## src/rtl/st7789_spi_rx_pkg.sv

```systemverilog
// ST7789 receive-side constants: opcodes shared with the transmitter init table, default window, decoder states.
// No logic; the cursor step helper is pure combinational.
package st7789_spi_rx_pkg;

  localparam logic [7:0] ST_SWRESET = 8'h01;
  localparam logic [7:0] ST_SLPOUT  = 8'h11;
  localparam logic [7:0] ST_COLMOD  = 8'h3A;
  localparam logic [7:0] ST_MADCTL  = 8'h36;
  localparam logic [7:0] ST_INVON   = 8'h21;
  localparam logic [7:0] ST_NORON   = 8'h13;
  localparam logic [7:0] ST_DISPON  = 8'h29;
  localparam logic [7:0] ST_DISPOFF = 8'h28;
  localparam logic [7:0] ST_CASET   = 8'h2A;
  localparam logic [7:0] ST_RASET   = 8'h2B;
  localparam logic [7:0] ST_RAMWR   = 8'h2C;

  localparam int DEF_WIDTH  = 240;
  localparam int DEF_HEIGHT = 240;

  typedef enum logic [2:0] {
    S_IDLE,
    S_CASET,
    S_RASET,
    S_RAMWR_HI,
    S_RAMWR_LO,
    S_SKIP
  } dec_state_t;

  // 8-bit cursor step: wraps to the window start once the end is reached
  function automatic logic [7:0] win_step(input logic [7:0] cur, input logic [7:0] lo,
                                          input logic [7:0] hi);
    return (cur == hi) ? lo : cur + 8'd1;
  endfunction

endpackage

```

## src/rtl/st7789_spi_byte_rx.sv

```systemverilog
// SPI byte deserializer: synchronizes SCL/SDA/DC, samples SDA on SCL rise, drops stale partial bytes.
// Latency: byte_vld SYNC_STAGES+1 cycles after the 8th SCL rise; no backpressure (receive-only).
module st7789_spi_byte_rx #(
  parameter int SYNC_STAGES  = 2,
  parameter int IDLE_TIMEOUT = 64
) (
  input  logic       w_clk,
  input  logic       w_rst_n,
  input  logic       sda,
  input  logic       scl,
  input  logic       dc,
  output logic       byte_vld,
  output logic [7:0] byte_dat,
  output logic       byte_dc
);

  localparam int SS = (SYNC_STAGES < 2) ? 2 : SYNC_STAGES;
  localparam int TW = $clog2(IDLE_TIMEOUT + 1);

  logic [SS-1:0] scl_sync, sda_sync, dc_sync;
  logic          scl_prev;
  logic [6:0]    shreg;
  logic [2:0]    bitcnt;
  logic [TW-1:0] idle_cnt;
  logic          scl_s, sda_s, dc_s, rise, timeout;

  assign scl_s   = scl_sync[SS-1];
  assign sda_s   = sda_sync[SS-1];
  assign dc_s    = dc_sync[SS-1];
  assign rise    = scl_s & ~scl_prev;
  // the rise cycle itself is not part of the idle run
  assign timeout = scl_s & ~rise & (idle_cnt == TW'(IDLE_TIMEOUT - 1));

  always_ff @(posedge w_clk or negedge w_rst_n) begin
    if (!w_rst_n) begin
      scl_sync <= '1;
      sda_sync <= '0;
      dc_sync  <= '0;
      scl_prev <= 1'b1;
      shreg    <= '0;
      bitcnt   <= '0;
      idle_cnt <= '0;
      byte_vld <= 1'b0;
      byte_dat <= '0;
      byte_dc  <= 1'b0;
    end else begin
      scl_sync <= {scl_sync[SS-2:0], scl};
      sda_sync <= {sda_sync[SS-2:0], sda};
      dc_sync  <= {dc_sync[SS-2:0], dc};
      scl_prev <= scl_s;
      byte_vld <= 1'b0;

      if (!scl_s || rise)
        idle_cnt <= '0;
      else if (idle_cnt != TW'(IDLE_TIMEOUT))
        idle_cnt <= idle_cnt + TW'(1);

      if (rise) begin
        shreg  <= {shreg[5:0], sda_s};
        bitcnt <= bitcnt + 3'd1;
        if (bitcnt == 3'd7) begin
          byte_vld <= 1'b1;
          byte_dat <= {shreg, sda_s};
          byte_dc  <= dc_s;
        end
      end else if (timeout) begin
        bitcnt <= '0;
      end
    end
  end

endmodule

```

## src/rtl/st7789_spi_rx.sv

```systemverilog
// ST7789 command-stream decoder: CASET/RASET window, RAMWR pixel writes as {y,x}, display on/off, error flag.
// Latency: o_cmd_valid with o_byte_valid, o_px_we one cycle later; no backpressure (receive-only).
module st7789_spi_rx
  import st7789_spi_rx_pkg::*;
#(
  parameter int SYNC_STAGES  = 2,
  parameter int IDLE_TIMEOUT = 64,
  parameter int WIDTH        = DEF_WIDTH,
  parameter int HEIGHT       = DEF_HEIGHT
) (
  input  logic        w_clk,
  input  logic        w_rst_n,
  input  logic        i_sda,
  input  logic        i_scl,
  input  logic        i_dc,
  output logic        o_byte_valid,
  output logic [7:0]  o_byte,
  output logic        o_byte_dc,
  output logic        o_cmd_valid,
  output logic [7:0]  o_cmd,
  output logic        o_px_we,
  output logic [15:0] o_px_adr,
  output logic [15:0] o_px_data,
  output logic        o_disp_on,
  output logic        o_err
);

  localparam logic [7:0] XE_RST = 8'(WIDTH - 1);
  localparam logic [7:0] YE_RST = 8'(HEIGHT - 1);

  logic [1:0] rst_sync;
  logic       rst_n;

  // asynchronous assert, synchronous release of the internal reset
  always_ff @(posedge w_clk or negedge w_rst_n) begin
    if (!w_rst_n) rst_sync <= 2'b00;
    else          rst_sync <= {rst_sync[0], 1'b1};
  end
  assign rst_n = rst_sync[1];

  logic       byte_vld, byte_dc, cmd_vld;
  logic [7:0] byte_dat;

  st7789_spi_byte_rx #(
    .SYNC_STAGES (SYNC_STAGES),
    .IDLE_TIMEOUT(IDLE_TIMEOUT)
  ) u_byte_rx (
    .w_clk   (w_clk),
    .w_rst_n (rst_n),
    .sda     (i_sda),
    .scl     (i_scl),
    .dc      (i_dc),
    .byte_vld(byte_vld),
    .byte_dat(byte_dat),
    .byte_dc (byte_dc)
  );

  dec_state_t state;
  logic [1:0] pidx;
  logic [7:0] xs, xe, ys, ye, x, y, start_q, hi_q, cmd_q;

  assign cmd_vld      = byte_vld & ~byte_dc;
  assign o_byte_valid = byte_vld;
  assign o_byte       = byte_dat;
  assign o_byte_dc    = byte_dc;
  assign o_cmd_valid  = cmd_vld;
  // the opcode is visible in the same cycle as its strobe, then held
  assign o_cmd        = cmd_vld ? byte_dat : cmd_q;

  always_ff @(posedge w_clk or negedge rst_n) begin
    if (!rst_n) begin
      state     <= S_IDLE;
      pidx      <= '0;
      xs        <= '0;
      xe        <= XE_RST;
      ys        <= '0;
      ye        <= YE_RST;
      x         <= '0;
      y         <= '0;
      start_q   <= '0;
      hi_q      <= '0;
      cmd_q     <= '0;
      o_px_we   <= 1'b0;
      o_px_adr  <= '0;
      o_px_data <= '0;
      o_disp_on <= 1'b0;
      o_err     <= 1'b0;
    end else begin
      o_px_we <= 1'b0;
      if (byte_vld && !byte_dc) begin
        cmd_q <= byte_dat;
        pidx  <= '0;
        case (byte_dat)
          ST_CASET: state <= S_CASET;
          ST_RASET: state <= S_RASET;
          ST_RAMWR: begin
            state <= S_RAMWR_HI;
            x     <= xs;
            y     <= ys;
          end
          ST_SWRESET: begin
            state     <= S_IDLE;
            xs        <= '0;
            xe        <= XE_RST;
            ys        <= '0;
            ye        <= YE_RST;
            o_disp_on <= 1'b0;
          end
          ST_DISPON: begin
            state     <= S_SKIP;
            o_disp_on <= 1'b1;
          end
          ST_DISPOFF: begin
            state     <= S_SKIP;
            o_disp_on <= 1'b0;
          end
          default: state <= S_SKIP;
        endcase
      end else if (byte_vld) begin
        case (state)
          S_IDLE: o_err <= 1'b1;
          S_CASET, S_RASET: begin
            pidx <= pidx + 2'd1;
            // high bytes (p0, p2) are dropped: coordinates are 8-bit
            if (pidx == 2'd1) begin
              start_q <= byte_dat;
            end else if (pidx == 2'd3) begin
              if (state == S_CASET) begin
                xs <= start_q;
                xe <= byte_dat;
              end else begin
                ys <= start_q;
                ye <= byte_dat;
              end
              state <= S_IDLE;
            end
          end
          S_RAMWR_HI: begin
            hi_q  <= byte_dat;
            state <= S_RAMWR_LO;
          end
          S_RAMWR_LO: begin
            o_px_we   <= 1'b1;
            o_px_adr  <= {y, x};
            o_px_data <= {hi_q, byte_dat};
            x         <= win_step(x, xs, xe);
            if (x == xe) y <= win_step(y, ys, ye);
            state <= S_RAMWR_HI;
          end
          default: ;
        endcase
      end
    end
  end

endmodule

```

## config.mk

```make
export PLATFORM = asap7
export DESIGN_NAME = st7789_spi_rx
export DESIGN_NICKNAME = d
export VERILOG_FILES = /design/src/rtl/st7789_spi_rx_pkg.sv /design/src/rtl/st7789_spi_byte_rx.sv /design/src/rtl/st7789_spi_rx.sv
export SDC_FILE = /design/constraint.sdc
export NUM_CORES = 1
export LEC_CHECK = 0
export BUFFER_PORTS_ARGS = -buffer_cell BUFx2_ASAP7_75t_R
export CAP_MARGIN = 20
export CORE_MARGIN = 0.75
export CORE_UTILIZATION = 55
export CORNER = BC
export CTS_BUF_LIST = BUFx16f_ASAP7_75t_R
export DETAILED_ROUTE_END_ITERATION = 10
export PLACE_DENSITY = 0.83
export SYNTH_ARGS = -nofsm -noshare
export SYNTH_HDL_FRONTEND = slang
export SYNTH_SLANG_ARGS = --single-unit
```

## constraint.sdc

```tcl
# times in ps, capacitances in fF
create_clock -name w_clk -period 450 [get_ports w_clk]
set_input_delay 22.5 -clock w_clk [delete_from_list [all_inputs] [get_ports w_clk]]
set_output_delay 22.5 -clock w_clk [all_outputs]
set_load 3 [all_outputs]
```

* Word-level counts from Yosys, hierarchy flattened
Cells that the tools add are included.
** Word-level totals
- Register bits :: 148
- Bits in latches :: 0
- Bits in writable memories :: 0
- Memory bits (read-only) :: 0
- Input port bits :: 5
- Output and inout port bits :: 54
- Word-level logic and storage cells :: 149
- Memories kept :: 0
** Cells by class
- Add/sub/neg operators :: 5
- $mul :: 0
- Divide/modulo/power cells :: 0
- Magnitude comparators :: 0
- Equal/unequal tests :: 23
- Shift-type cells :: 0
- Mux-type cells :: 57
- Bitwise operators :: 8
- Reduce and logical (&&, ||, !) cells :: 29
** Operators with widths (number)
- 8-bit two-way mux :: 38
- 8-bit by 6-bit equality test with 1-bit output, second input constant :: 5
- 3-bit two-way mux :: 6
- 2-bit nonzero test :: 9
- 8-bit by 1-bit adder with 8-bit output, second input constant :: 2
- 8-bit equality test :: 2
- 7-bit two-way mux :: 2
- 3-bit one-hot mux with 4 select lines :: 1
- 3-bit AND reduction :: 4
- 4-bit AND reduction :: 3
- 6-bit AND reduction :: 2
- 3-bit one-hot mux with 3 select lines :: 1
- 8-bit by 1-bit equality test with 1-bit output, second input constant :: 1
- 7-bit by 1-bit adder with 7-bit output, second input constant :: 1
- 7-bit by 6-bit equality test with 1-bit output, second input constant :: 1
- 7-bit != test, second input constant :: 1
- 3-bit by 2-bit equality test with 1-bit output, second input constant :: 2
- 3-bit equality test, second input constant :: 2
- 2-bit two-way mux :: 3
- 3-bit != test, second input constant :: 2
- 2-bit AND reduction :: 3
- 1-bit two-way mux :: 5
- 1-bit AND :: 4
- 2-bit by 1-bit != test with 1-bit output, second input constant :: 2
- 14 further kinds :: 20

* Logic depth before layout (Yosys ltp)
Gate-level depths: netlist (run 1).
- Depth in word-level cells :: 7
- Gate-level depth with buffers :: 7
- Depth with buffers taken out :: 6

* By module
A second synthesis (run 1) with hierarchy kept.
** Second synthesis, totals
- Cells, all modules :: 721
- Area total of the unflattened synthesis :: 106.580 um^2
** By module, submodules not included
- st7789_spi_rx :: instances 1, cells an instance 583, area an instance 84.972 um^2, seq. area each 43.215 um^2
- st7789_spi_byte_rx :: instances 1, cells an instance 138, area an instance 21.608 um^2, seq. area each 12.889 um^2

* Least setup slack after synthesis (run 1)
OpenSTA, ideal clock, no wires.
- Path type :: register -> output
- From :: register u_byte_rx.byte_vld
- To :: output port o_cmd[0]
- Arrival :: 198.4 ps
- Required time :: 427.5 ps
- Setup slack :: 229.2 ps
- Cell stages (with the launch flop) :: 8
- Path buffers :: 3
- Cells stage by stage :: DFFASRHQNx1 INVx2 NAND2x2 BUFx3 BUFx2 BUFx2 NAND2x1 OA21x2
** On the way
- Cells in the longest elaborated chain, start to end :: 2
** Ends and longest elaborated chain
- start, declared :: RTL line st7789_spi_byte_rx.sv:12 : output logic byte_vld,
- start signal, assigned :: RTL line st7789_spi_byte_rx.sv:43 : byte_vld <= 1'b0;
- start signal, assigned :: RTL line st7789_spi_byte_rx.sv:51 : byte_vld <= 1'b0;
- start signal, assigned :: RTL line st7789_spi_byte_rx.sv:62 : byte_vld <= 1'b1;
- 1-bit AND :: RTL line st7789_spi_rx.sv:62 : assign cmd_vld = byte_vld & ~byte_dc;
- 8-bit two-way mux :: RTL line st7789_spi_rx.sv:68 : assign o_cmd = cmd_vld ? byte_dat : cmd_q;
- end, declared :: RTL line st7789_spi_rx.sv:20 : output logic [7:0] o_cmd,
Every way passes these cells.

* Final worst setup path (run 1)
- From :: register state[0]
- To :: register y[1]
** On the way
- Cells in the longest elaborated chain, start to end :: 3
** Ends and longest elaborated chain
- start, declared :: RTL line st7789_spi_rx.sv:58 : dec_state_t state;
- start signal, assigned :: RTL line st7789_spi_rx.sv:72 : state <= S_IDLE;
- start signal, assigned :: RTL line st7789_spi_rx.sv:94 : ST_CASET: state <= S_CASET;
- start signal, assigned :: RTL line st7789_spi_rx.sv:95 : ST_RASET: state <= S_RASET;
- 3-bit equality test :: RTL line st7789_spi_rx.sv:120 : case (state)
- 2-bit nonzero test (no source line)
- 4-bit AND reduction (no source line)
- end signal, assigned :: RTL line st7789_spi_rx.sv:99 : y <= ys;
- end signal, assigned :: RTL line st7789_spi_rx.sv:147 : if (x == xe) y <= win_step(y, ys, ye);
- end, declared :: RTL line st7789_spi_rx.sv:60 : logic [7:0] xs, xe, ys, ye, x, y, start_q, hi_q, cmd_q;
Every way passes these cells.
A chain may end at the register's enable or synchronous reset.

==> results of run 1 <==
## flip-flops by register name (all words and copies together), names as in the netlist, 3 cells and up
signal              flops
x                       8
state                   3
xs                      8
ye                      8
hi_q                    8
u_byte_rx.bitcnt        3
o_px_adr               16
cmd_q                   8
o_px_data              16
ys                      8
u_byte_rx.shreg         7
start_q                 8
y                       8
u_byte_rx.idle_cnt      7
u_byte_rx.byte_dat      8
xe                      8
## final cells by class
cell class / instances / area (µm²) / area share [%]
repair buffers: 77 / 5.93 / 4.70
clock inverters: 15 / 2.10 / 1.66
well taps: 102 / 2.97 / 2.35
inverters: 86 / 3.83 / 3.03
flip-flops and latches: 148 / 56.1 / 44.4
clock buffers: 17 / 5.45 / 4.31
multi-input cells: 414 / 43.5 / 34.4
tie cells: 149 / 6.52 / 5.16
## kinds of logic after synthesis
family / Yosys count
AND/OR/NAND/NOR: 214
AO/OA/AOI/OAI: 178
flip-flops: 148
other: 1
XOR/XNOR: 22
buffers and inverters: 128
## report_power, final
part | internal [W] | switching, W
Combinational | 0.000138 | 0.000194
Sequential | 0.000394 | 0.0000686
Clock | 0.000370 | 0.000251
Total | 0.000902 | 0.000513
## what timing repair did
item / in CTS / in global routing
hold buffers: 13 / 0
setup buffers: 0 / 0
endpoints found under the hold margin: 5 / 0
endpoints found under the setup margin: 0 / 0
gates resized for setup: 0 / 0
## stage by stage
stage	hold slack (ps)	setup WS [ps]
floorplan	5.60	12.2
global placement	15.9	151
detailed placement	16.0	146
CTS	4.07	134
global route	4.40	121
finish	3.35	125
## final timing paths
path,slack [ps],endpoint
max,125,y[1]$_DFFE_PN0P_
min,3,u_byte_rx.dc_sync[0]$_DFF_PN0_
max reg2reg,125,y[1]$_DFFE_PN0P_
min reg2reg,28,u_byte_rx.sda_sync[1]$_DFF_PN0_
max in group asynchronous,293,y[2]$_DFFE_PN0P_
min in group asynchronous,5,rst_sync[0]$_DFF_PN0_
## routing by layer
metal / vias up / track usage (%) / routed length (µm)
M7: - / 0 / 0
M6: 0 / 0 / 0
M5: 0 / 2.68 / 41
M4: 55 / 2.36 / 201
M3: 519 / 20.1 / 996
M2: 4002 / 24.6 / 694
M1: 2566 / - / -
## critical path, cell delays in order, from the launching register on
cell and delay (ps):
DFFASRHQNx1 59, NAND2x1 30, OR4x1 64, OAI21x1 66, OA211x2 55, OAI22x1 11
## cell usage in the layout (no fill, tap or decap), types with 2 or more instances in the layout
| cell | instances |
|---|---|
| XNOR2x2 | 2 |
| OR3x1 | 31 |
| AOI221x1 | 2 |
| INVx3 | 2 |
| OAI22x1 | 4 |
| BUFx2 | 71 |
| AO22x2 | 2 |
| AO221x1 | 2 |
| OAI21x1 | 26 |
| XOR2x2 | 17 |
| OA211x2 | 21 |
| CKINVDCx6p67 | 2 |
| INVx2 | 5 |
| INVx1 | 82 |
| NAND3x1 | 5 |
| AOI21x1 | 34 |
| DFFASRHQNx1 | 148 |
| NOR2x1 | 14 |
| OR5x1 | 6 |
| INVx4 | 2 |
| NAND2x1 | 67 |
| NAND2x2 | 3 |
| AOI22x1 | 2 |
| AND4x1 | 4 |
| NOR3x1 | 3 |
| BUFx3 | 5 |
| AND5x1 | 3 |
| AO32x1 | 4 |
| AND3x1 | 33 |
| OA21x2 | 61 |
| TIEHIx1 | 149 |
| AO22x1 | 2 |
| OR2x2 | 5 |
| XOR2x1 | 3 |
| AO21x1 | 18 |
| BUFx16f | 18 |
| OR4x1 | 13 |
| AND2x2 | 25 |
| INVx5 | 7 |
==> flow_summary.toml, run 1 <==
[clock_tree]
cts_max_level = 4
cts_tree = "built"
clockRootBuffer = "BUFx16f"
cts_inserted_buffers = 17
clk_pin_slew_ps = 11
insertion_delay_ps = 54
cts_buffer_depth = 2
cts.sinks = 148

[global_routing]
grt_pass1_vias = 6447
grt_util_all_layers_pct = 10.1
gr-total-overflow = 0
grt_pass1_wl_mm = 3.19
grt_max_degree = 47

[layout]
num-nets-final = 898
final_cell_count_no_fill = 1008
final_util_pct = 65.9
stdcell_area_um2 = 126
drive_above_1_share_pct = 27.7
nFillCells = 887
diodes = 0
syn_to_final_growth_pct = 17.8

[timing]
finalHoldViolCount = 0
fin_setup_tns_ps = 0
rsz0062_at_grt = "no"
tightest_slew_ps = 144
fmax_mhz = 3080
setup_viol = 0
relSlewSlack_pct = 54.8
skew_ps = 12.9
slew_viol_final = 0
period_minus_slack_ps = 325
period_share_pct = 72.2

[critical_path]
start_kind = "flip-flop"
worstPathRequired_ps = 478
timing.critical_path.fanout_max = 18
critPathLaunch = "state[0]$_DFFE_PN0P_"
worstSetupEndpointType = "flip-flop"
r2r-start = "state[0]$_DFFE_PN0P_"
path_class = "reg2reg"
reg2regPathDepth = 5
cp_data_arrival_time_ps = 352

[synth]
ys.flop_type = "DFFASRHQNx1"
synthSimpleGateAreaFrac_pct = 18.7
synth.most_common_cell = "DFFASRHQNx1"
ys_types = 38
synth_adder_area_share_pct = 0
avgSynthCellArea_um2 = 0.155
synth_xor_area_share_pct = 3.33
ys_warn_count = 1
synth_area_leaders = "DFFASRHQNx1 52%, OA21x2 5.8%, NAND2x1 5.5%"
ys_ff_latch = 148
synth_top_area_share_pct = 52.3
synth_compound_area_share_pct = 18.5
netlist_area_um2 = 107
synth_comb_area_leader = "simple AND/OR/NAND/NOR gates"
yosysSeqAreaShare_pct = 52.3
synth_commonest_cells = "148 x DFFASRHQNx1, 83 x INVx1, 67 x NAND2x1"
synth_area_leader_cell = "DFFASRHQNx1"
syn_inst = 691
postSynth.asyncResetShare_pct = 100

[placed_design]
placed_area_um2 = 118
port_buffers = 58
dp_hpwl_mm = 1.35
finalWeightedCongestion = 0.575
dp.cells = 963

[die]
ioPinCount = 59
core_area_um2 = 192
die-area_um2 = 239
initial_core_util_pct = 55.9
die_w_um = 15.5
fp.dieH_um = 15.5
fp-row-count = 51

[routing]
drt_iter0_markers = 208
drtAntennaViolNets = 0
drt_first_pass_iters = 3
via_per_inst = 7.09
wire_per_inst_um = 1.92
drc = 0
routed_wl_mm = 1.93
dr_total_vias = 7142

[pwr]
peakVddDrop_uv = 4590
leakage_nw = 62.4
power_density_nw_per_um2 = 11200
total_power_w = 0.00141

[min_path]
holdPathStages = 4
holdCritStartpoint = "i_dc"
hold_path.class = "in2reg"

[status]
outcome = "finished, final reports clean"

[run]
drv_cap = 0
No activity file was read; power rests on OpenSTA's default activity.
==> run 2: changes to the inputs <==
--- a/config.mk
+++ b/config.mk
@@ -12,7 +12,7 @@
 export CORNER = BC
 export CTS_BUF_LIST = BUFx16f_ASAP7_75t_R
 export DETAILED_ROUTE_END_ITERATION = 10
-export PLACE_DENSITY = 0.83
+export PLACE_DENSITY = 0.81
 export SYNTH_ARGS = -nofsm -noshare
 export SYNTH_HDL_FRONTEND = slang
 export SYNTH_SLANG_ARGS = --single-unit
==> constraint.sdc (replaced) <==
# times in ps, capacitances in fF
create_clock -name w_clk -period 310 [get_ports w_clk]
set_input_delay 15.5 -clock w_clk [delete_from_list [all_inputs] [get_ports w_clk]]
set_output_delay 15.5 -clock w_clk [all_outputs]
set_load 3 [all_outputs]
==> flow_summary.toml, run 2 (synthesis gave the netlist of run 1 again) <==
[clock_tree]
cts_max_level = 4
post-cts-setup-buffers = 0
holdBufCountCts = 15
cts.sinks = 148
cts_buffer_depth = 2
ctsResizeCount = 0
clockRootBuffer = "BUFx16f"
clk_pin_slew_ps = 9
cts_inserted_buffers = 17
insertion_delay_ps = 48
cts_tree = "built"

[layout]
final_util_pct = 65.6
layout_common_cells = "149 x TIEHIx1, 148 x DFFASRHQNx1, 83 x INVx1, 73 x BUFx2, 67 x NAND2x1"
top_regs = "o_px_adr x16, o_px_data x16"
stdcell_area_um2 = 126
final_common_cell = "TIEHIx1"
num-nets-final = 903
drive_above_1_share_pct = 27.8
syn_to_final_growth_pct = 17.3
diodes = 0

[global_routing]
gr-total-overflow = 0
grt_pass1_vias = 6125
grt_max_degree = 55
grt_util_all_layers_pct = 9.98
grt_pass1_wl_mm = 3.11

[routing]
wire_per_inst_um = 1.89
drt_iter0_markers = 262
drtAntennaViolNets = 0
routed_wl_mm = 1.91
drt_first_pass_iters = 4
via_per_inst = 6.95
drc = 0
dr_total_vias = 7024

[die]
fp.dieH_um = 15.5
die_w_um = 15.5
die-area_um2 = 239
fp-row-count = 51
ioPinCount = 59
core_area_um2 = 192
initial_core_util_pct = 55.9

[critical_path]
reg2regPathDepth = 6
r2r-start = "u_byte_rx.byte_vld$_DFF_PN0_"
cp_data_arrival_time_ps = 249
worstSetupEndpointType = "output port"
timing.critical_path.fanout_max = 25
path_class = "reg2out"
start_kind = "flip-flop"
timing.rr.end = "ys[2]$_DFFE_PN0P_"
worstPathRequired_ps = 295
r2r_setup_slack_ps = 49

[placed_design]
dp_hpwl_mm = 1.36
port_buffers = 58
pre_cts_ws_ps = 61.1
placed_area_um2 = 118
finalWeightedCongestion = 0.575

[timing]
rsz0062_at_grt = "no"
holdWs_ps = 3.97
period_minus_slack_ps = 265
fin_setup_tns_ps = 0
relSlewSlack_pct = 55.5
period_share_pct = 85.3
slew_viol_final = 0
finalHoldViolCount = 0
layout_setup_ws_ps = 45.4
fmax_mhz = 3780
tightest_slew_ps = 142
skew_ps = 7.04
setup_viol = 0

[pwr]
pwr-share-comb_pct = 24.0
power_frac_clock_pct = 42.6
leakage_nw = 62.3
switching_share_pct = 35.3
peakVddDrop_uv = 5960
power_density_nw_per_um2 = 15900
intPower_w = 0.00129
pwr-share-seq_pct = 33.4
power.switching_w = 0.000708

[min_path]
holdPathEnd = "u_byte_rx.dc_sync[0]$_DFF_PN0_"
hold_path.class = "in2reg"
holdPathStages = 4
holdCritStartpoint = "i_dc"

[run]
drv_cap = 0

[status]
outcome = "finished, final reports clean"
[run 2: cell types whose count changed in the layout (fill, tap and decap cells not counted)]
| cell | change |
|---|---|
| INVx5 | -4 |
| INVx1 | +1 |
| INVx2 | +1 |
| CKINVDCx6p67 | -2 |
| BUFx6f | +1 |
| BUFx2 | +2 |
| BUFx3 | +3 |
| INVx4 | +2 |
| BUFx16f | -1 |
[run 2: through the flow]
stage	power [W]	instances
after floorplan	0.00108	839
after global placement	0.00115	966
after detailed placement	0.00115	966
after CTS	0.00200	1011
after global routing	0.00205	1011
final	0.00200	1011
[run 2: worst max path at each step]
stage | startpoint | end | slack (ps) | depth (start not counted)
after floorplan | rst_sync[1]$_DFF_PN0_ | u_byte_rx.scl_prev$_DFF_PN1_ | 64 | 1
after global placement | u_byte_rx.byte_vld$_DFF_PN0_ | start_q[1]$_DFFE_PN0P_ | 65 | 5
after detailed placement | u_byte_rx.byte_vld$_DFF_PN0_ | ys[3]$_DFFE_PN0P_ | 61 | 6
after CTS | u_byte_rx.byte_vld$_DFF_PN0_ | o_cmd[3] | 46 | 6
after global routing | u_byte_rx.byte_vld$_DFF_PN0_ | ys[2]$_DFFE_PN0P_ | 35 | 6
final | u_byte_rx.byte_vld$_DFF_PN0_ | o_cmd[3] | 45 | 6
[run 2: final cells by class]
type / instances / area, µm²
clock inverters: 13 / 1.27
well taps: 102 / 2.97
flip-flops and latches: 148 / 56.1
tie cells: 149 / 6.52
repair buffers: 82 / 6.17
multi-input cells: 414 / 43.5
fillers: 937 / 66.1
inverters: 86 / 3.83
clock buffers: 17 / 5.45
[run 2: power by group through the flow]
stage               Combinational, W  Clock (W)  Sequential, W
floorplan                   0.000441          0       0.000644
detailed placement          0.000472          0       0.000678
global route                0.000500   0.000881       0.000674
CTS                         0.000478   0.000857       0.000669
global placement            0.000471          0       0.000676
finish                      0.000480   0.000854       0.000669
[run 2: worst max-delay path: stages (launching register included)]
cell,delay (ps)
DFFASRHQNx1,59
INVx2,19
NAND2x2,25
BUFx3,39
NAND2x1,15
OA21x2,19
BUFx2,17
[run 2: metal layers]
| layer | track usage [%] | routed length [µm] | vias to the layer above |
|---|---|---|---|
| M6 | 0 | 0 | 0 |
| M3 | 19.4 | 961 | 488 |
| M2 | 24.8 | 696 | 3896 |
| M4 | 2.73 | 206 | 66 |
| M7 | 0 | 0 | - |
| M1 | - | - | 2574 |
| M5 | 2.39 | 45 | 0 |
==> run 3: changes to the inputs <==
--- a/config.mk
+++ b/config.mk
@@ -5,14 +5,15 @@
 export SDC_FILE = /design/constraint.sdc
 export NUM_CORES = 1
 export LEC_CHECK = 0
-export BUFFER_PORTS_ARGS = -buffer_cell BUFx2_ASAP7_75t_R
+export BUFFER_PORTS_ARGS = -buffer_cell BUFx4_ASAP7_75t_R
 export CAP_MARGIN = 20
+export CORE_ASPECT_RATIO = 0.6
 export CORE_MARGIN = 0.75
 export CORE_UTILIZATION = 55
 export CORNER = BC
 export CTS_BUF_LIST = BUFx16f_ASAP7_75t_R
 export DETAILED_ROUTE_END_ITERATION = 10
-export PLACE_DENSITY = 0.81
+export PLACE_DENSITY_LB_ADDON = 0.25
 export SYNTH_ARGS = -nofsm -noshare
 export SYNTH_HDL_FRONTEND = slang
 export SYNTH_SLANG_ARGS = --single-unit
==> flow_summary.toml, run 3 (synthesis gave the netlist of run 1 again) <==
[status]
outcome = "finished, final reports clean"

[routing]
wl_m3_um = 996
routed_wl_mm = 2.08
drc = 0
drtAntennaViolNets = 0
drt_iter0_markers = 320
wl_m4_um = 236
drt-m2-wl_um = 793
drt_first_pass_iters = 4
dr_total_vias = 7290
wire_per_inst_um = 2.11
via_per_inst = 7.39

[clock_tree]
cts_tree = "built"
cts_buffer_depth = 2
cts.sinks = 148
clockRootBuffer = "BUFx16f"
cts_max_level = 4
ctsResizeCount = 0
cts_inserted_buffers = 17
clk_pin_slew_ps = 10
insertion_delay_ps = 48

[placed_design]
pre_cts_ws_ps = 41.9
port_buffers = 58
finalWeightedCongestion = 0.573
dp_hpwl_mm = 1.50
dp.cells = 941

[global_routing]
grt_util_all_layers_pct = 10.8
grt_pass1_wl_mm = 3.33
grt_max_degree = 54
gr-total-overflow = 0
grt_pass1_vias = 6638

[timing]
skew_ps = 5.84
layout_setup_ws_ps = 20.4
period_share_pct = 93.4
period_minus_slack_ps = 290
finalHoldViolCount = 0
fin_setup_tns_ps = 0
relSlewSlack_pct = 58.8
setup_viol = 0
rsz0062_at_grt = "no"
fmax_mhz = 3450
slew_viol_final = 0
tightest_slew_ps = 132

[critical_path]
worst_path_dominant_cell_family = "buffers and inverters"
slowest_delay_ps = 58
crit_slowest_cell = "DFFASRHQNx1"
timing.critical_path.fanout_max = 43
cp_data_arrival_time_ps = 274
worstPathRequired_ps = 295
start_kind = "flip-flop"
cp_num_buf_inv = 3
path_class = "reg2out"
worstSetupEndpointType = "output port"
crit_chain = "INVx2, NAND2x2, BUFx3, NAND2x1, OA21x2, BUFx4"

[die]
core_area_um2 = 189
die_w_um = 19.5
initial_core_util_pct = 56.6
die-area_um2 = 240
fp-row-count = 39
ioPinCount = 59
fp.dieH_um = 12.3

[layout]
syn_to_final_growth_pct = 18.1
drive_above_1_share_pct = 27.6
layout_common_cells = "149 x TIEHIx1, 148 x DFFASRHQNx1, 84 x INVx1, 67 x NAND2x1, 61 x OA21x2"
final_cell_count_no_fill = 986
diodes = 0
final_common_cell = "TIEHIx1"
num-nets-final = 900
top_regs = "o_px_adr x16, o_px_data x16"

[pwr]
power_density_nw_per_um2 = 16200
peakVddDrop_uv = 7900
leakage_nw = 64.2

[run]
drv_cap = 0

[min_path]
hold_path.class = "in2reg"
run 3: changes by cell type in the layout (fill, tap and decap cells not counted), moves of 2 or more:
cell / change
BUFx3: -2
BUFx2: -60
INVx4: -4
BUFx4: +58
INVx3: +3
INVx2: +2
run 3: metal layers:
metal / share of wire [%] / GRT usage, % / up-vias
M1: - / - / 2570
M2: 38 / 27.0 / 4102
M3: 48 / 20.5 / 543
M4: 11 / 3.36 / 75
M5: 2.5 / 2.75 / 0
M6: 0 / 0 / 0
M7: 0 / 0 / -
run 3: worst paths after layout:
path	start	to	slack, ps	cells past startpoint
worst min register to register	u_byte_rx.dc_sync[0]$_DFF_PN0_	u_byte_rx.dc_sync[1]$_DFF_PN0_	30	1
worst min-delay path	i_scl	u_byte_rx.scl_sync[0]$_DFF_PN1_	8	4
min in group asynchronous	w_rst_n	rst_sync[0]$_DFF_PN0_	10	5
max in group asynchronous	rst_sync[1]$_DFF_PN0_	xe[5]$_DFFE_PN1P_	176	2
worst max register to register	u_byte_rx.byte_vld$_DFF_PN0_	y[1]$_DFFE_PN0P_	27	5
worst max-delay path	u_byte_rx.byte_vld$_DFF_PN0_	o_cmd[1]	20	6
run 3: timing repair:
| item | in CTS | in global routing |
|---|---|---|
| hold buffers | 13 | 0 |
| setup buffers | 0 | 0 |
| endpoints found under the hold margin | 5 | 0 |
run 3: metrics by stage:
| stage | total power (W) | util, % | hold WS (ps) | cell area [µm²] |
|---|---|---|---|---|
| after floorplan | 0.00108 | - | -1.40 | 114 |
| after global placement | 0.00118 | 62.8 | 12.5 | 119 |
| after detailed placement | 0.00119 | 62.8 | 12.7 | 119 |
| after CTS | 0.00205 | 66.9 | 4.34 | 127 |
| after global routing | 0.00210 | 66.9 | 6.05 | 127 |
| final | 0.00205 | 66.9 | 7.52 | 127 |
run 3: cell type report:
class                   count  area, µm²
clock buffers              17       5.45
clock inverters            15       1.30
fillers                   885       62.7
inverters                  86       3.83
multi-input cells         414       43.5
flip-flops and latches    148       56.1
well taps                  78       2.27
tie cells                 149       6.52
repair buffers             79       7.68
run 3: worst reg2reg max path: stages, from the launching register on:
cell,delay (ps)
DFFASRHQNx1,58
INVx2,17
NAND2x2,51
OAI21x1,72
OA211x2,58
OAI22x1,11
run 3: power breakdown:
group	internal, W	switching (W)	leakage (nW)
sequential	0.000572	0.0000991	15.3
combinational	0.000231	0.000287	42.6
clock	0.000522	0.000334	6.27
